<file path="config.mk">
export PLATFORM = ihp-sg13g2
export DESIGN_NAME = monster_engine
export DESIGN_NICKNAME = d
export VERILOG_FILES = /design/src/rtl/monster_engine.sv
export SDC_FILE = /design/constraint.sdc
export NUM_CORES = 1
export LEC_CHECK = 0
export ABC_AREA = 1
export BUFFER_PORTS_ARGS = -buffer_cell sg13g2_buf_4
export CAP_MARGIN = 20
export CORE_MARGIN = 22
export CORE_UTILIZATION = 45
export DETAILED_ROUTE_END_ITERATION = 6
export PLACE_DENSITY = 0.66
export SETUP_SLACK_MARGIN = 0.05
export SYNTH_ARGS = -nofsm -noshare
export SYNTH_HDL_FRONTEND = slang
export SYNTH_SLANG_ARGS = --single-unit
</file>
<file path="constraint.sdc">
create_clock -name clk_game -period 7.4 [get_ports clk_game]
set_input_delay 0.37 -clock clk_game [delete_from_list [all_inputs] [get_ports clk_game]]
set_output_delay 0.37 -clock clk_game [all_outputs]
set_load 0.01 [all_outputs]
</file>
<file path="src/rtl/monster_engine.sv">
// -----------------------------------------------------------------------------
// monster_engine
//   Game core for a hero standing in the middle of four lanes. Monsters are
//   spawned pseudo-randomly and walk toward the hero one step per movement
//   tick. A monster that reaches the hero either dies (the hero was attacking
//   in the right direction on the previous cycle) or costs a life. The game
//   ends when the lives run out.
//
// Ports
//   clk_game       in   sole clock, rising edge
//   rst            in   synchronous, active-high reset
//   start          in   level; a rising edge starts a new game from IDLE/OVER
//   move_tick      in   one-cycle movement strobe
//   pressing       in   attack button
//   state_hero     in   hero facing: 0 down, 1 up, 2 right, 3 left
//   alive          out  high while a game is being played
//   game_over      out  high after the last life is lost
//   score          out  kills in the current game (saturating)
//   lives          out  remaining lives
//   state_monsters out  packed slots, W=3+STEP_W bits each:
//                       {step, lane[1:0], active}
// -----------------------------------------------------------------------------
module monster_engine #(
    parameter int          MONSTERS     = 12,
    parameter int          STEPS        = 3,
    parameter int          STEP_W       = 2,
    parameter int          LIVES        = 3,
    parameter int          SPAWN_THRESH = 8,
    parameter logic [15:0] LFSR_SEED    = 16'hACE1
) (
    input  logic                               clk_game,
    input  logic                               rst,
    input  logic                               start,
    input  logic                               move_tick,
    input  logic                               pressing,
    input  logic [1:0]                         state_hero,
    output logic                               alive,
    output logic                               game_over,
    output logic [15:0]                        score,
    output logic [3:0]                         lives,
    output logic [MONSTERS*(3+STEP_W)-1:0]     state_monsters
);

    localparam int                W         = 3 + STEP_W;
    localparam int                CW        = $clog2(MONSTERS + 1);
    localparam logic [STEP_W-1:0] LAST_STEP = STEP_W'(STEPS - 1);

    typedef enum logic [1:0] {
        S_IDLE = 2'd0,
        S_PLAY = 2'd1,
        S_OVER = 2'd2
    } state_t;

    state_t              r_state;
    logic                r_start_d;
    logic [15:0]         r_lfsr;
    logic                r_attack_valid;
    logic [1:0]          r_attack_dir;
    logic [MONSTERS-1:0] r_act;
    logic [1:0]          r_lane [MONSTERS];
    logic [STEP_W-1:0]   r_step [MONSTERS];
    logic [15:0]         r_score;
    logic [3:0]          r_lives;

    logic                w_start_rise;
    logic                w_tick;
    logic [15:0]         w_lfsr_next;
    logic [MONSTERS-1:0] w_act_n;
    logic [1:0]          w_lane_n [MONSTERS];
    logic [STEP_W-1:0]   w_step_n [MONSTERS];
    logic [CW-1:0]       w_kills;
    logic [CW-1:0]       w_misses;
    logic [1:0]          w_spawn_lane;
    logic                w_blocked;
    logic                w_taken;
    logic [16:0]         w_score_sum;
    logic [15:0]         w_score_n;
    logic [3:0]          w_lives_n;

    assign w_start_rise = start & ~r_start_d;
    assign w_tick       = move_tick & (r_state == S_PLAY);
    // Galois form, taps 16,14,13,11
    assign w_lfsr_next  = {1'b0, r_lfsr[15:1]} ^ (r_lfsr[0] ? 16'hB400 : 16'h0000);
    assign w_spawn_lane = r_lfsr[5:4];

    // Movement, kill/miss accounting and spawn for one tick.
    always_comb begin
        w_act_n   = r_act;
        w_lane_n  = r_lane;
        w_step_n  = r_step;
        w_kills   = '0;
        w_misses  = '0;
        w_blocked = 1'b0;
        w_taken   = 1'b0;
        for (int i = 0; i < MONSTERS; i++) begin
            if (r_act[i]) begin
                if (r_step[i] == LAST_STEP) begin
                    // Monster at the hero: the attack latched last cycle decides it.
                    if (r_attack_valid && (r_attack_dir == (r_lane[i] ^ 2'b01)))
                        w_kills = w_kills + 1'b1;
                    else
                        w_misses = w_misses + 1'b1;
                    w_act_n[i]  = 1'b0;
                    w_lane_n[i] = '0;
                    w_step_n[i] = '0;
                end else begin
                    w_step_n[i] = r_step[i] + 1'b1;
                end
            end
        end
        for (int i = 0; i < MONSTERS; i++) begin
            if (w_act_n[i] && (w_lane_n[i] == w_spawn_lane) && (w_step_n[i] == '0))
                w_blocked = 1'b1;
        end
        // Only slots free before this tick are eligible, so a slot vacated
        // just now waits one tick before reuse.
        if (({1'b0, r_lfsr[3:0]} < 5'(SPAWN_THRESH)) && !w_blocked) begin
            for (int i = 0; i < MONSTERS; i++) begin
                if (!r_act[i] && !w_taken) begin
                    w_act_n[i]  = 1'b1;
                    w_lane_n[i] = w_spawn_lane;
                    w_step_n[i] = '0;
                    w_taken     = 1'b1;
                end
            end
        end
    end

    always_comb begin
        w_score_sum = 17'(r_score) + 17'(w_kills);
        w_score_n   = w_score_sum[16] ? 16'hFFFF : w_score_sum[15:0];
        if (8'(w_misses) >= 8'(r_lives))
            w_lives_n = '0;
        else
            w_lives_n = 4'(8'(r_lives) - 8'(w_misses));
    end

    always_ff @(posedge clk_game) begin
        if (rst) begin
            r_state        <= S_IDLE;
            alive          <= 1'b0;
            game_over      <= 1'b0;
            r_score        <= '0;
            r_lives        <= '0;
            r_act          <= '0;
            r_attack_valid <= 1'b0;
            r_attack_dir   <= '0;
            r_lfsr         <= LFSR_SEED;
            // Primed with the live level so a start held through reset is not an edge.
            r_start_d      <= start;
            for (int i = 0; i < MONSTERS; i++) begin
                r_lane[i] <= '0;
                r_step[i] <= '0;
            end
        end else begin
            r_start_d      <= start;
            r_lfsr         <= w_lfsr_next;
            r_attack_valid <= (r_state == S_PLAY) & pressing;
            r_attack_dir   <= state_hero;
            case (r_state)
                S_IDLE, S_OVER: begin
                    if (w_start_rise) begin
                        r_state   <= S_PLAY;
                        alive     <= 1'b1;
                        game_over <= 1'b0;
                        r_score   <= '0;
                        r_lives   <= 4'(LIVES);
                        r_act     <= '0;
                        for (int i = 0; i < MONSTERS; i++) begin
                            r_lane[i] <= '0;
                            r_step[i] <= '0;
                        end
                    end
                end
                S_PLAY: begin
                    if (w_tick) begin
                        r_act   <= w_act_n;
                        r_lane  <= w_lane_n;
                        r_step  <= w_step_n;
                        r_score <= w_score_n;
                        r_lives <= w_lives_n;
                        if (w_lives_n == '0) begin
                            r_state   <= S_OVER;
                            alive     <= 1'b0;
                            game_over <= 1'b1;
                        end
                    end
                end
                default: begin
                    r_state   <= S_IDLE;
                    alive     <= 1'b0;
                    game_over <= 1'b0;
                end
            endcase
        end
    end

    assign score = r_score;
    assign lives = r_lives;

    always_comb begin
        state_monsters = '0;
        for (int i = 0; i < MONSTERS; i++)
            state_monsters[i*W +: W] = {r_step[i], r_lane[i], r_act[i]};
    end

endmodule

</file>
== Word-level counts from Yosys, hierarchy flattened ==
Index checks and enable logic that the tools add are counted.

* Input port bits: 7
* Register bits: 104
* Output and inout bits: 82
* Logic and storage cells: 465

* Eq/ne operators: 41
* Bitwise logic cells: 17
* Reductions and logical operators: 89
* $lt $le $gt $ge: 2
* $add $sub $neg: 36
* Muxes and demuxes: 246

{| class="wikitable"
|+ Operator list
! operator !! count
|-
| 4-bit two-way mux || 69
|-
| 2-bit two-way mux || 75
|-
| 24-bit two-way mux || 5
|-
| 24-bit case mux with 2 select lines || 2
|-
| 4-bit by 1-bit adder with 4-bit output (second input constant) || 22
|-
| 1-bit two-way mux || 82
|-
| 16-bit two-way mux || 4
|-
| 2-bit equality test || 24
|-
| 1-bit logical AND || 48
|-
| 12-bit two-way mux || 3
|-
| 16-bit case mux with 2 select lines || 1
|-
| 2-bit equality test (second input constant) || 13
|-
| 2-bit logical NOT || 13
|-
| 2-bit by 1-bit adder with 2-bit output (second input constant) || 12
|-
| 12-bit case mux with 2 select lines || 1
|-
| 1-bit logical NOT || 23
|-
| 16-bit by 4-bit adder with 17-bit output || 1
|-
| 15-bit by 16-bit bitwise XOR with 16-bit output || 1
|-
| 1-bit inverter || 13
|-
| 4-bit case mux with 2 select lines || 1
|-
| 3-bit AND reduction || 2
|-
| 4-bit greater-or-equal comparator || 1
|-
| 4-bit logical NOT || 1
|-
| 4-bit < comparator (second input constant) || 1
|-
| 9 further kinds || 13
|}

== Logic depth before layout (Yosys ltp) ==
Gate-level depths: netlist of run 1.

* Depth after elaboration: 67
* Depth in mapped cells: 42
* Mapped depth without buffers: 40

== Worst setup path before layout of run 1 ==
OpenSTA, ideal clock, no wires.

* Path type: reg-to-reg
* Start: register r_act[1]
* End: register r_score[6], in the netlist score[6]
* Path buffers: 5
* Stages on the path, launching flop included: 38
* Setup time: 127 ps
* Path slack: 3959 ps
* Period minus slack after synthesis: 3441 ps
* Required time: 7273 ps
* Data arrival time: 3314 ps
* Path through: dfrbpq_1 > buf_8 > nand2_2 > nor2_2 > inv_4 > nor3_2 > nand2_2 > nand3_1 > nand3_1 > nand3_1 > nand3_1 > nand3_1 > nand3_1 > nand3_1 > buf_4 > nand3_1 > buf_4 > nand3_1 > (+2 left out) > nand2_2 > nand2_2 > nand2_2 > nor2b_2 > o21ai_1 > nand2_2 > nand2_2 > nand4_1 > nor4_2 > inv_2 > nor2_2 > inv_2 > nor2_2 > nand2b_2 > buf_8 > o21ai_1 > nand2_2 > a21oi_2

* Longest elaborated chain between the ends: 45

{| class="wikitable"
|+ Ends and longest elaborated chain
! what !! line !! source
|-
| start, declared || 59 || <nowiki>logic [MONSTERS-1:0] r_act;</nowiki>
|-
| start signal, assigned || 177 || <nowiki>r_act <= w_act_n;</nowiki>
|-
| 4-bit two-way mux * || 96 || <nowiki>if (r_act[i]) begin</nowiki>
|-
| 4-bit by 1-bit adder with 4-bit output || 100 || <nowiki>w_kills = w_kills + 1'b1;</nowiki>
|-
| 4-bit two-way mux || 99 || <nowiki>if (r_attack_valid && (r_attack_dir == (r_lane[i] ^ 2'b01)))</nowiki>
|-
| 4-bit two-way mux || 97 || <nowiki>if (r_step[i] == LAST_STEP) begin</nowiki>
|-
| 4-bit two-way mux * || 96 ||
|-
| 4-bit by 1-bit adder with 4-bit output || 100 ||
|-
| 4-bit two-way mux || 99 ||
|-
| 4-bit two-way mux || 97 ||
|-
| (+29 left out) || - ||
|-
| 4-bit by 1-bit adder with 4-bit output || 100 ||
|-
| 4-bit two-way mux || 99 ||
|-
| 4-bit two-way mux || 97 ||
|-
| 4-bit two-way mux * || 96 ||
|-
| 16-bit by 4-bit adder with 17-bit output * || 130 || <nowiki>w_score_sum = 17'(r_score) + 17'(w_kills);</nowiki>
|-
| 16-bit two-way mux * || 131 || <nowiki>w_score_n = w_score_sum[16] ? 16'hFFFF : w_score_sum[15:0];</nowiki>
|-
| 16-bit two-way mux * || 176 || <nowiki>if (w_tick) begin</nowiki>
|-
| 16-bit case mux with 2 select lines * || 160 || <nowiki>case (r_state)</nowiki>
|-
| end signal, assigned || 180 || <nowiki>r_score <= w_score_n;</nowiki>
|-
| end, declared || 62 || <nowiki>logic [15:0] r_score;</nowiki>
|}

Mark *: on every way between the ends. The rest lies on a longest branch, timed or not. The select of a mux whose other input is x is not followed.
A chain may end at the register's enable or synchronous reset.

== Worst setup path after layout of run 1 ==
* Start: register r_attack_dir[1]
* End: register r_score[0], in the netlist score[0]

* Longest elaborated chain between the ends: 53
* Elaborated cells between the ends (all ways): 75
* Those cells by class: add/sub: 12; eq/ne: 12; mux: 39; reduce/logical: 12

{| class="wikitable"
|+ Ends and longest elaborated chain
! what !! line !! source
|-
| start, declared || 58 || <nowiki>logic [1:0] r_attack_dir;</nowiki>
|-
| start signal, assigned || 159 || <nowiki>r_attack_dir <= state_hero;</nowiki>
|-
| 2-bit equality test || 99 ||
|-
| 1-bit logical AND || 99 ||
|-
| 1-bit two-way mux || 99 ||
|-
| 1-bit two-way mux || 97 ||
|-
| 1-bit two-way mux || 96 ||
|-
| 4-bit by 1-bit adder with 4-bit output || 100 ||
|-
| 4-bit two-way mux || 99 ||
|-
| 4-bit two-way mux || 97 ||
|-
| (+37 left out) || - ||
|-
| 4-bit by 1-bit adder with 4-bit output || 100 ||
|-
| 4-bit two-way mux || 99 ||
|-
| 4-bit two-way mux || 97 ||
|-
| 4-bit two-way mux * || 96 ||
|-
| 16-bit by 4-bit adder with 17-bit output * || 130 ||
|-
| 16-bit two-way mux * || 131 ||
|-
| 16-bit two-way mux * || 176 ||
|-
| 16-bit case mux with 2 select lines * || 160 ||
|}

Marks and branches as above.

==> results.yml, run 1 <==
outcome:
  status: "finished, violations left"
  violations: "fanout limit"
worst_setup_path:
  cp-end-kind: "flop"
  crit_top_cell: "nand3_1"
  max_stage_delay_ns: 0.27
  critPathKind: "reg -> reg"
  setup.worst_path.start_class: "flop"
  arrival_ns: 4.59
  cp_slowest_cell: "buf_1"
  required_ns: 7.57
  worst-path-max-fanout: 8
floorplan:
  initial_core_util: 0.454
  rows: 45
  core_area_um2: 29100
  fp.dieH_um: 216
  die-area_um2: 46500
  tapCellCount: 0
  pin_count: 89
  die_x_um: 216
power:
  p_sw_frac: 0.180
  p_sw_uw: 247
  powerDensity_nw_per_um2: 86.1
  seqPwrFrac: 0.565
  p_comb_frac: 0.067
  p_leak_uw: 0.893
  clkPwrFrac: 0.368
  p_int_uw: 1120
  peakVddDrop_mv: 3.82
  power.total_uw: 1370
cells_and_area:
  fillers: 1738
  layout.cells.non_filler: 1240
  drive_gt1_frac: 0.129
  stdcell_area_um2: 15900
  areaGrowthSynthToFinish_pct: 20.3
  regArea_um2: 5000
  layout.cells.most_common: "nand2_1"
  nNetsFinal: 1239
  multiInputGateArea_um2: 7140
  n_antenna_cell: 0
  final_cell_mix: "nand2_1, a21oi_1, inv_1, dfrbpq_1, tiehi"
clock_network:
  h-tree-depth: 4
  clk_latency_ns: 0.30
  numCtsBuffers: 17
  postCtsResizedCells: 0
  clockRootBuffer: "buf_8"
  ctsLongestPathBuffers: 2
  cts_tree: "built"
  numClockSinks: 102
  clkSlewWorstSetupHoldPaths_ns: 0.03
  cts_hold_buf: 0
  cts_setup_buffers: 0
sta:
  rsz0062_at_grt: "false"
  period_share: 0.597
  setup_tns_ns: 0
  final_hold_viol_count: 0
  finalClockSkew_ns: 0.00565
  maxSlewHeadroom: 0.840
  fin_crit_ns: 4.42
  clock.fmax_mhz: 226
  setup_viol: 0
  whs_ns: 0.163
  drv_slew: 0
  drv_fanout: 1
  tightest_slew_ns: 0.401
global_routing:
  antenna_found_initial: 0
  grtUsageTotal: 0.0874
  grt_pass1_wl_mm: 46.3
  grt_max_degree: 17
  grt_overflow: 0
  grt_pass1_vias: 7140
placement:
  hpwl_mm: 23.8
  portBuffers: 88
  place_area_um2: 15100
  gp_congestion: 0.506
  dp.cells: 1213
route:
  wl_mm: 29.5
  ant_nets: 0
  drt_iter0_drc: 295
  drt_first_pass_iters: 4
  post_drt_via_cell_ratio: 5.71
  drc: 0
  via_count: 7085
  detail_route.wl_per_cell_um: 23.8
logic_synthesis:
  synth_seq_cells: 102
  syn_area_per_cell_um2: 12.9
  synth.distinct_cells: 35
  ys_warn_count: 1
  syn_inst: 1023
  seq_area_frac_synth: 0.377
  syn_area_um2: 13200
min_path:
  hold_class: "in -> reg"
run:
  drv_cap: 0
## synth_stat cells, drive strengths merged
| cell | number | area (um2) |
|---|---|---|
| a21o | 8 | 102 |
| tiehi | 1 | 7.26 |
| xnor2 | 40 | 581 |
| nand3b | 6 | 76.2 |
| nor2 | 68 | 515 |
| nand2b | 32 | 296 |
| a21oi | 133 | 1270 |
| dfrbpq | 102 | 5000 |
| nand3 | 69 | 626 |
| and2 | 3 | 27.2 |
| and3 | 1 | 12.7 |
| nand4 | 31 | 337 |
| nor2b | 17 | 161 |
| o21ai | 72 | 653 |
| nor3 | 24 | 240 |
| buf | 48 | 475 |
| xor2 | 30 | 435 |
| nor4 | 8 | 98.0 |
| a221oi | 1 | 14.5 |
| or2 | 4 | 36.3 |
| a22oi | 6 | 65.1 |
| nand2 | 207 | 1590 |
| inv | 112 | 631 |
## layout make-up
type | instances | area share
Multi-Input combinational cell | 760 | 0.448
Sequential cell | 102 | 0.313
Timing Repair Buffer | 137 | 0.102
Clock buffer | 17 | 0.0470
Tie cell | 102 | 0.0464
Inverter | 112 | 0.0396
Clock inverter | 10 | 0.00341
## critical path: cells and delay by family (launching register included)
family	cells	cell delay, ns
and+or+nand+nor	24	2.98
buffers and inverters	5	0.64
DFF	1	0.25
AOI/OAI and AO/OA	3	0.25
xor gates and xnor gates	1	0.16
## flip-flops by register name, indices dropped and copies added, names as in the netlist, 2 cells and up
register	cells
r_lfsr	16
lives	4
score	16
r_attack_dir	2
r_act	12
state_monsters	48
## routing by layer
layer	wire (um)	part of all wire	GRT usage	vias up
Metal1	-	-	-	3775
Metal2	14900	0.51	0.207	3148
Metal3	13600	0.46	0.147	160
Metal4	1020	0.034	0.00224	2
Metal5	2	0.000068	0	-
## path summary, 6_finish.rpt
| kind | slack [ns] | start | cells after the start | to |
|---|---|---|---|---|
| min reg2reg | 0.26 | r_lfsr[9]$_SDFF_PP0_ | 1 | r_lfsr[8]$_SDFF_PP0_ |
| min | 0.16 | start | 1 | r_start_d$_DFF_P_ |
| max | 2.98 | r_attack_dir[1]$_SDFF_PP0_ | 33 | score[0]$_SDFFE_PP0P_ |
| max reg2reg | 2.98 | r_attack_dir[1]$_SDFF_PP0_ | 33 | score[0]$_SDFFE_PP0P_ |
## power groups by stage
stage | Combinational (uW) | Sequential, uW | Clock [uW]
after floorplan | 56.7 | 780 | 0
after global placement | 89.3 | 782 | 0
after detailed placement | 90.3 | 782 | 0
after CTS | 91.0 | 775 | 513
after global routing | 102 | 777 | 536
final | 91.3 | 775 | 505
## stage by stage
| stage | util | setup WS [ns] |
|---|---|---|
| floorplan | - | 3.96 |
| global placement | 0.519 | 3.40 |
| detailed placement | 0.519 | 3.14 |
| CTS | 0.547 | 3.06 |
| global route | 0.547 | 2.55 |
| finish | 0.547 | 2.98 |
## cells by family (layout without fill, tap and decap cells)
kind of cell    after synthesis  after routing  synth area share
xor+xnor                     70             70            0.0767
buf+inv                     160            276            0.0836
flops                       102            102             0.377
simple gates                470            470             0.303
other cells                   1            102          0.000548
compound gates              220            220             0.159
Power figures use the tool's default switching activity.
==> run 2, diff against run 1 <==
--- a/config.mk
+++ b/config.mk
@@ -11,7 +11,7 @@
 export CORE_MARGIN = 22
 export CORE_UTILIZATION = 45
 export DETAILED_ROUTE_END_ITERATION = 6
-export PLACE_DENSITY = 0.66
+export PLACE_DENSITY = 0.69
 export SETUP_SLACK_MARGIN = 0.05
 export SYNTH_ARGS = -nofsm -noshare
 export SYNTH_HDL_FRONTEND = slang
==> constraint.sdc (replaced) <==
create_clock -name clk_game -period 3.9 [get_ports clk_game]
set_input_delay 0.195 -clock clk_game [delete_from_list [all_inputs] [get_ports clk_game]]
set_output_delay 0.195 -clock clk_game [all_outputs]
set_load 0.01 [all_outputs]
==> results.yml, run 2 (synthesis gave the netlist of run 1 again) <==
outcome:
  status: "finished, violations left"
  violations: "fanout limit"
run:
  drv_cap: 0
clock_network:
  cts_tree: "built"
  clk_latency_ns: 0.31
  numCtsBuffers: 17
  clkSlewWorstSetupHoldPaths_ns: 0.03
  h-tree-depth: 4
  ctsLongestPathBuffers: 2
  numClockSinks: 102
  clockRootBuffer: "buf_8"
placement:
  portBuffers: 88
  hpwl_mm: 23.5
  gp_congestion: 0.500
global_routing:
  grtUsageTotal: 0.0859
  grt_pass1_wl_mm: 45.5
  grt_pass1_vias: 7047
  grt_max_degree: 17
  antenna_found_initial: 0
  grt_overflow: 0
power:
  p_leak_uw: 0.858
  powerDensity_nw_per_um2: 157
  peakVddDrop_mv: 6.04
worst_setup_path:
  r2r_end: "score[4]$_SDFFE_PP0P_"
  worst-path-max-fanout: 8
  cp-end-kind: "flop"
  cp_slowest_cell: "dfrbpq_2"
  reg2reg_slack_ns: 0.21
  setup.worst_path.start_class: "flop"
  required_ns: 4.08
  startpoint: "r_attack_dir[1]$_SDFF_PP0_"
  ff2ff_path_depth: 34
  arrival_ns: 3.88
  critPathKind: "reg -> reg"
  crit_top_cell: "nand3_1"
  r2r_start: "r_attack_dir[1]$_SDFF_PP0_"
  max_stage_delay_ns: 0.21
floorplan:
  fp.dieH_um: 216
  core_area_um2: 29100
  die-area_um2: 46500
  rows: 45
  die_x_um: 216
  initial_core_util: 0.454
  tapCellCount: 0
  pin_count: 89
cells_and_area:
  largest_reg_flops: 48
  drive_gt1_frac: 0.154
  areaGrowthSynthToFinish_pct: 25.2
  utilization: 0.569
  layout.cells.most_common: "nand2_1"
  nNetsFinal: 1307
  final_cell_mix: "nand2_1, a21oi_1, inv_1, buf_1, tiehi"
  n_antenna_cell: 0
min_path:
  hold_end: "r_attack_dir[0]$_SDFF_PP0_"
  hold_class: "in -> reg"
  min_from: "state_hero[0]"
  whs_path_depth: 2
sta:
  maxSlewHeadroom: 0.827
  period_share: 0.947
  fin_crit_ns: 3.69
  final_hold_viol_count: 0
  finalClockSkew_ns: 0.00600
  clock.fmax_mhz: 271
  tightest_slew_ns: 0.435
  setup_tns_ns: 0
  setup_viol: 0
  drv_fanout: 1
  drv_slew: 0
  rsz0062_at_grt: "true"
route:
  via_count: 7469
  wl_mm: 30.4
  drt_iter0_drc: 460
  post_drt_via_cell_ratio: 5.71
  drt_first_pass_iters: 4
  drc: 0
  ant_nets: 0
  detail_route.wl_per_cell_um: 23.2
-- run 2: cell types whose count changed in the layout (fill, tap and decap cells not counted), sizes merged --
cell         previous run  this run
buf                   154       221
dlygate4sd3             0         1
-- run 2: metal layers --
| metal | routed length (um) | track usage | up-vias |
|---|---|---|---|
| Metal1 | - | - | 3904 |
| Metal2 | 16000 | 0.213 | 3347 |
| Metal3 | 13200 | 0.138 | 218 |
| Metal4 | 1230 | 0.00165 | 0 |
| Metal5 | 0 | 0 | - |
-- run 2: power by group --
part,switching (uW),internal (uW)
logic,113,65.7
clock network,329,623
registers,22.4,1450
total,464,2140
-- run 2: how the worst max path moves through the flow --
stage / to / slack, ns / cells after the start
2_1_floorplan: score[6]$_SDFFE_PP0P_ / 0.46 / 37
3_3_place_gp: score[7]$_SDFFE_PP0P_ / 0.11 / 30
3_5_place_dp: score[4]$_SDFFE_PP0P_ / -0.16 / 32
4_1_cts: score[2]$_SDFFE_PP0P_ / 0.05 / 38
5_1_grt: score[0]$_SDFFE_PP0P_ / -0.13 / 36
6_report: score[4]$_SDFFE_PP0P_ / 0.21 / 34
-- run 2: stage by stage --
stage	hold slack, ns	area (um2)	worst slack (ns)	std cells	total power (uW)
floorplan	0.227	14000	0.459	1124	1590
global placement	0.250	15200	0.106	1220	1660
detailed placement	0.252	15200	-0.155	1220	1660
CTS	0.0124	16100	0.0503	1257	2620
global route	0.00884	16600	-0.134	1308	2680
finish	0.0418	16600	0.205	1308	2600
-- run 2: critical path, delay by kind of cell, from the launching register on --
kind / cells / cell delay, ns
AOI/OAI and AO/OA: 3 / 0.19
buffers and inverters: 7 / 0.52
xor gates and xnor gates: 2 / 0.32
DFF: 1 / 0.21
and+or+nand+nor: 22 / 2.31
-- run 2: what timing repair did --
| item | in CTS | in global routing |
|---|---|---|
| endpoints found under the hold margin | 1 | 0 |
| hold buffers | 1 | 0 |
| gates resized for setup | 3 | 38 |
| setup buffers | 9 | 51 |
| setup endpoints to repair | 13 | 21 |
| pin swaps | 4 | 34 |
-- run 2: layout make-up --
class	instances	area, um2
fill	1715	12600
multi-input combinational	760	7210
sequential	102	5020
timing repair buffer	205	2170
clock buffer	17	749
tie	102	740
inverter	112	640
clock inverter	10	54.4
==> run 3, diff against run 2 <==
--- a/config.mk
+++ b/config.mk
@@ -8,10 +8,12 @@
 export ABC_AREA = 1
 export BUFFER_PORTS_ARGS = -buffer_cell sg13g2_buf_4
 export CAP_MARGIN = 20
+export CELL_PAD_IN_SITES_DETAIL_PLACEMENT = 0
+export CELL_PAD_IN_SITES_GLOBAL_PLACEMENT = 1
 export CORE_MARGIN = 22
-export CORE_UTILIZATION = 45
+export CORE_UTILIZATION = 42
 export DETAILED_ROUTE_END_ITERATION = 6
-export PLACE_DENSITY = 0.69
+export PLACE_DENSITY = 0.81
 export SETUP_SLACK_MARGIN = 0.05
 export SYNTH_ARGS = -nofsm -noshare
 export SYNTH_HDL_FRONTEND = slang
==> results.yml, run 3 (synthesis gave the netlist of run 1 again) <==
cells_and_area:
  multiInputGateArea_um2: 7180
  largest_reg_flops: 48
  final_cell_mix: "nand2_1, a21oi_1, inv_1, tiehi, buf_1"
  layout.cells.most_common: "nand2_1"
  regArea_um2: 5020
  layout.cells.non_filler: 1294
  nNetsFinal: 1293
  fillers: 1848
  drive_gt1_frac: 0.146
  n_antenna_cell: 0
  areaGrowthSynthToFinish_pct: 24.1
clock_network:
  clkSlewWorstSetupHoldPaths_ns: 0.03
  numClockSinks: 102
  cts_tree: "built"
  ctsLongestPathBuffers: 2
  h-tree-depth: 4
  numCtsBuffers: 17
  clk_latency_ns: 0.32
  clockRootBuffer: "buf_8"
route:
  wl_mm: 30.5
  routed-wl-metal3_mm: 14.4
  metal4_length_um: 604
  via_count: 7246
  drc: 0
  drt_iter0_drc: 354
  ant_nets: 0
  metal2_length_mm: 15.6
  detail_route.wl_per_cell_um: 23.6
  post_drt_via_cell_ratio: 5.60
  drt_first_pass_iters: 4
sta:
  clock.fmax_mhz: 273
  final_hold_viol_count: 0
  drv_slew: 0
  fin_ws_ns: 0.231
  maxSlewHeadroom: 0.822
  setup_viol: 0
  finalClockSkew_ns: 0.0280
  period_share: 0.941
  rsz0062_at_grt: "true"
  drv_fanout: 1
  fin_crit_ns: 3.67
  setup_tns_ns: 0
  tightest_slew_ns: 0.446
worst_setup_path:
  cp_slowest_cell: "dfrbpq_2"
  path_depth: 36
  reg2reg_slack_ns: 0.23
  ff2ff_path_depth: 36
  required_ns: 4.09
  crit_top_cell: "nand2_2"
  critPathKind: "reg -> reg"
  worst-path-max-fanout: 7
  cp_num_buf_inv: 8
  cp-end-kind: "flop"
  r2r_start: "r_act[1]$_SDFFE_PP0P_"
  startpoint: "r_act[1]$_SDFFE_PP0P_"
  r2r_end: "score[12]$_SDFFE_PP0P_"
  critical_path.top_delay_family: "simple AND/OR/NAND/NOR gates"
  max_stage_delay_ns: 0.22
  setup.worst_path.start_class: "flop"
  arrival_ns: 3.86
  cp-endpoint: "score[12]$_SDFFE_PP0P_"
min_path:
  hold_class: "in -> reg"
placement:
  dp.cells: 1224
  place_ws_ns: -0.0172
  portBuffers: 88
  gp_congestion: 0.506
  hpwl_mm: 24.3
floorplan:
  tapCellCount: 0
  fp.dieH_um: 222
  core_area_um2: 30800
  pin_count: 89
  initial_core_util: 0.430
  die_x_um: 222
  die-area_um2: 49100
  rows: 46
global_routing:
  grt_pass1_wl_mm: 47.2
  grt_pass1_vias: 7246
  grt_max_degree: 17
  grtUsageTotal: 0.0835
  grt_overflow: 0
  antenna_found_initial: 0
power:
  powerDensity_nw_per_um2: 158
  p_leak_uw: 0.968
  power.total_uw: 2600
  peakVddDrop_mv: 4.13
outcome:
  violations: "fanout limit"
  status: "finished, violations left"
run:
  drv_cap: 0
## run 3: changes by cell type in the layout (fill, tap and decap cells not counted), sizes merged
cell  delta
buf     -14
## run 3: layout make-up
class	count	share of cell area
multi-input cells	760	0.436
clock inverters	10	0.00331
repair buffers	191	0.126
clock buffers	17	0.0456
flip-flops and latches	102	0.305
tie cells	102	0.0450
inverters	112	0.0387
## run 3: routing by layer
metal / share of wire / vias up / GRT usage
Metal4: 0.020 / 0 / 0
Metal5: 0 / - / 0
Metal1: - / 3882 / -
Metal2: 0.51 / 3251 / 0.195
Metal3: 0.47 / 113 / 0.144
## run 3: through the flow
stage | hold WS [ns] | utilization | cell area [um2]
2_1_floorplan | 0.227 | - | 14000
6_report | 0.0524 | 0.534 | 16400
3_5_place_dp | 0.251 | 0.494 | 15200
4_1_cts | 0.0216 | 0.522 | 16100
5_1_grt | 0.0343 | 0.534 | 16400
3_3_place_gp | 0.252 | 0.494 | 15200
## run 3: repair_timing
action                                  in CTS  in global routing
endpoints found under the setup margin       7                 21
hold buffers                                 1                  0
setup buffers                                6                 36
pin swaps                                    5                 29
hold endpoints to repair                     1                  0
gates resized for setup                      3                 25
## run 3: worst min-delay path by stage
| stage | from | end | slack (ns) | cells past startpoint |
|---|---|---|---|---|
| 5_1_grt | state_hero[1] | r_attack_dir[1]$_SDFF_PP0_ | 0.03 | 2 |
| 4_1_cts | state_hero[1] | r_attack_dir[1]$_SDFF_PP0_ | 0.02 | 2 |
| 3_3_place_gp | r_lfsr[9]$_SDFF_PP0_ | r_lfsr[8]$_SDFF_PP0_ | 0.25 | 1 |
| 3_5_place_dp | r_lfsr[9]$_SDFF_PP0_ | r_lfsr[8]$_SDFF_PP0_ | 0.25 | 1 |
| 6_report | state_hero[1] | r_attack_dir[1]$_SDFF_PP0_ | 0.05 | 2 |
| 2_1_floorplan | start | r_start_d$_DFF_P_ | 0.23 | 0 |
## run 3: power by group
| group | switching, uW | internal (uW) |
|---|---|---|
| clock | 326 | 623 |
| combinational | 112 | 65.4 |
| sequential | 22.8 | 1450 |
| total | 461 | 2140 |
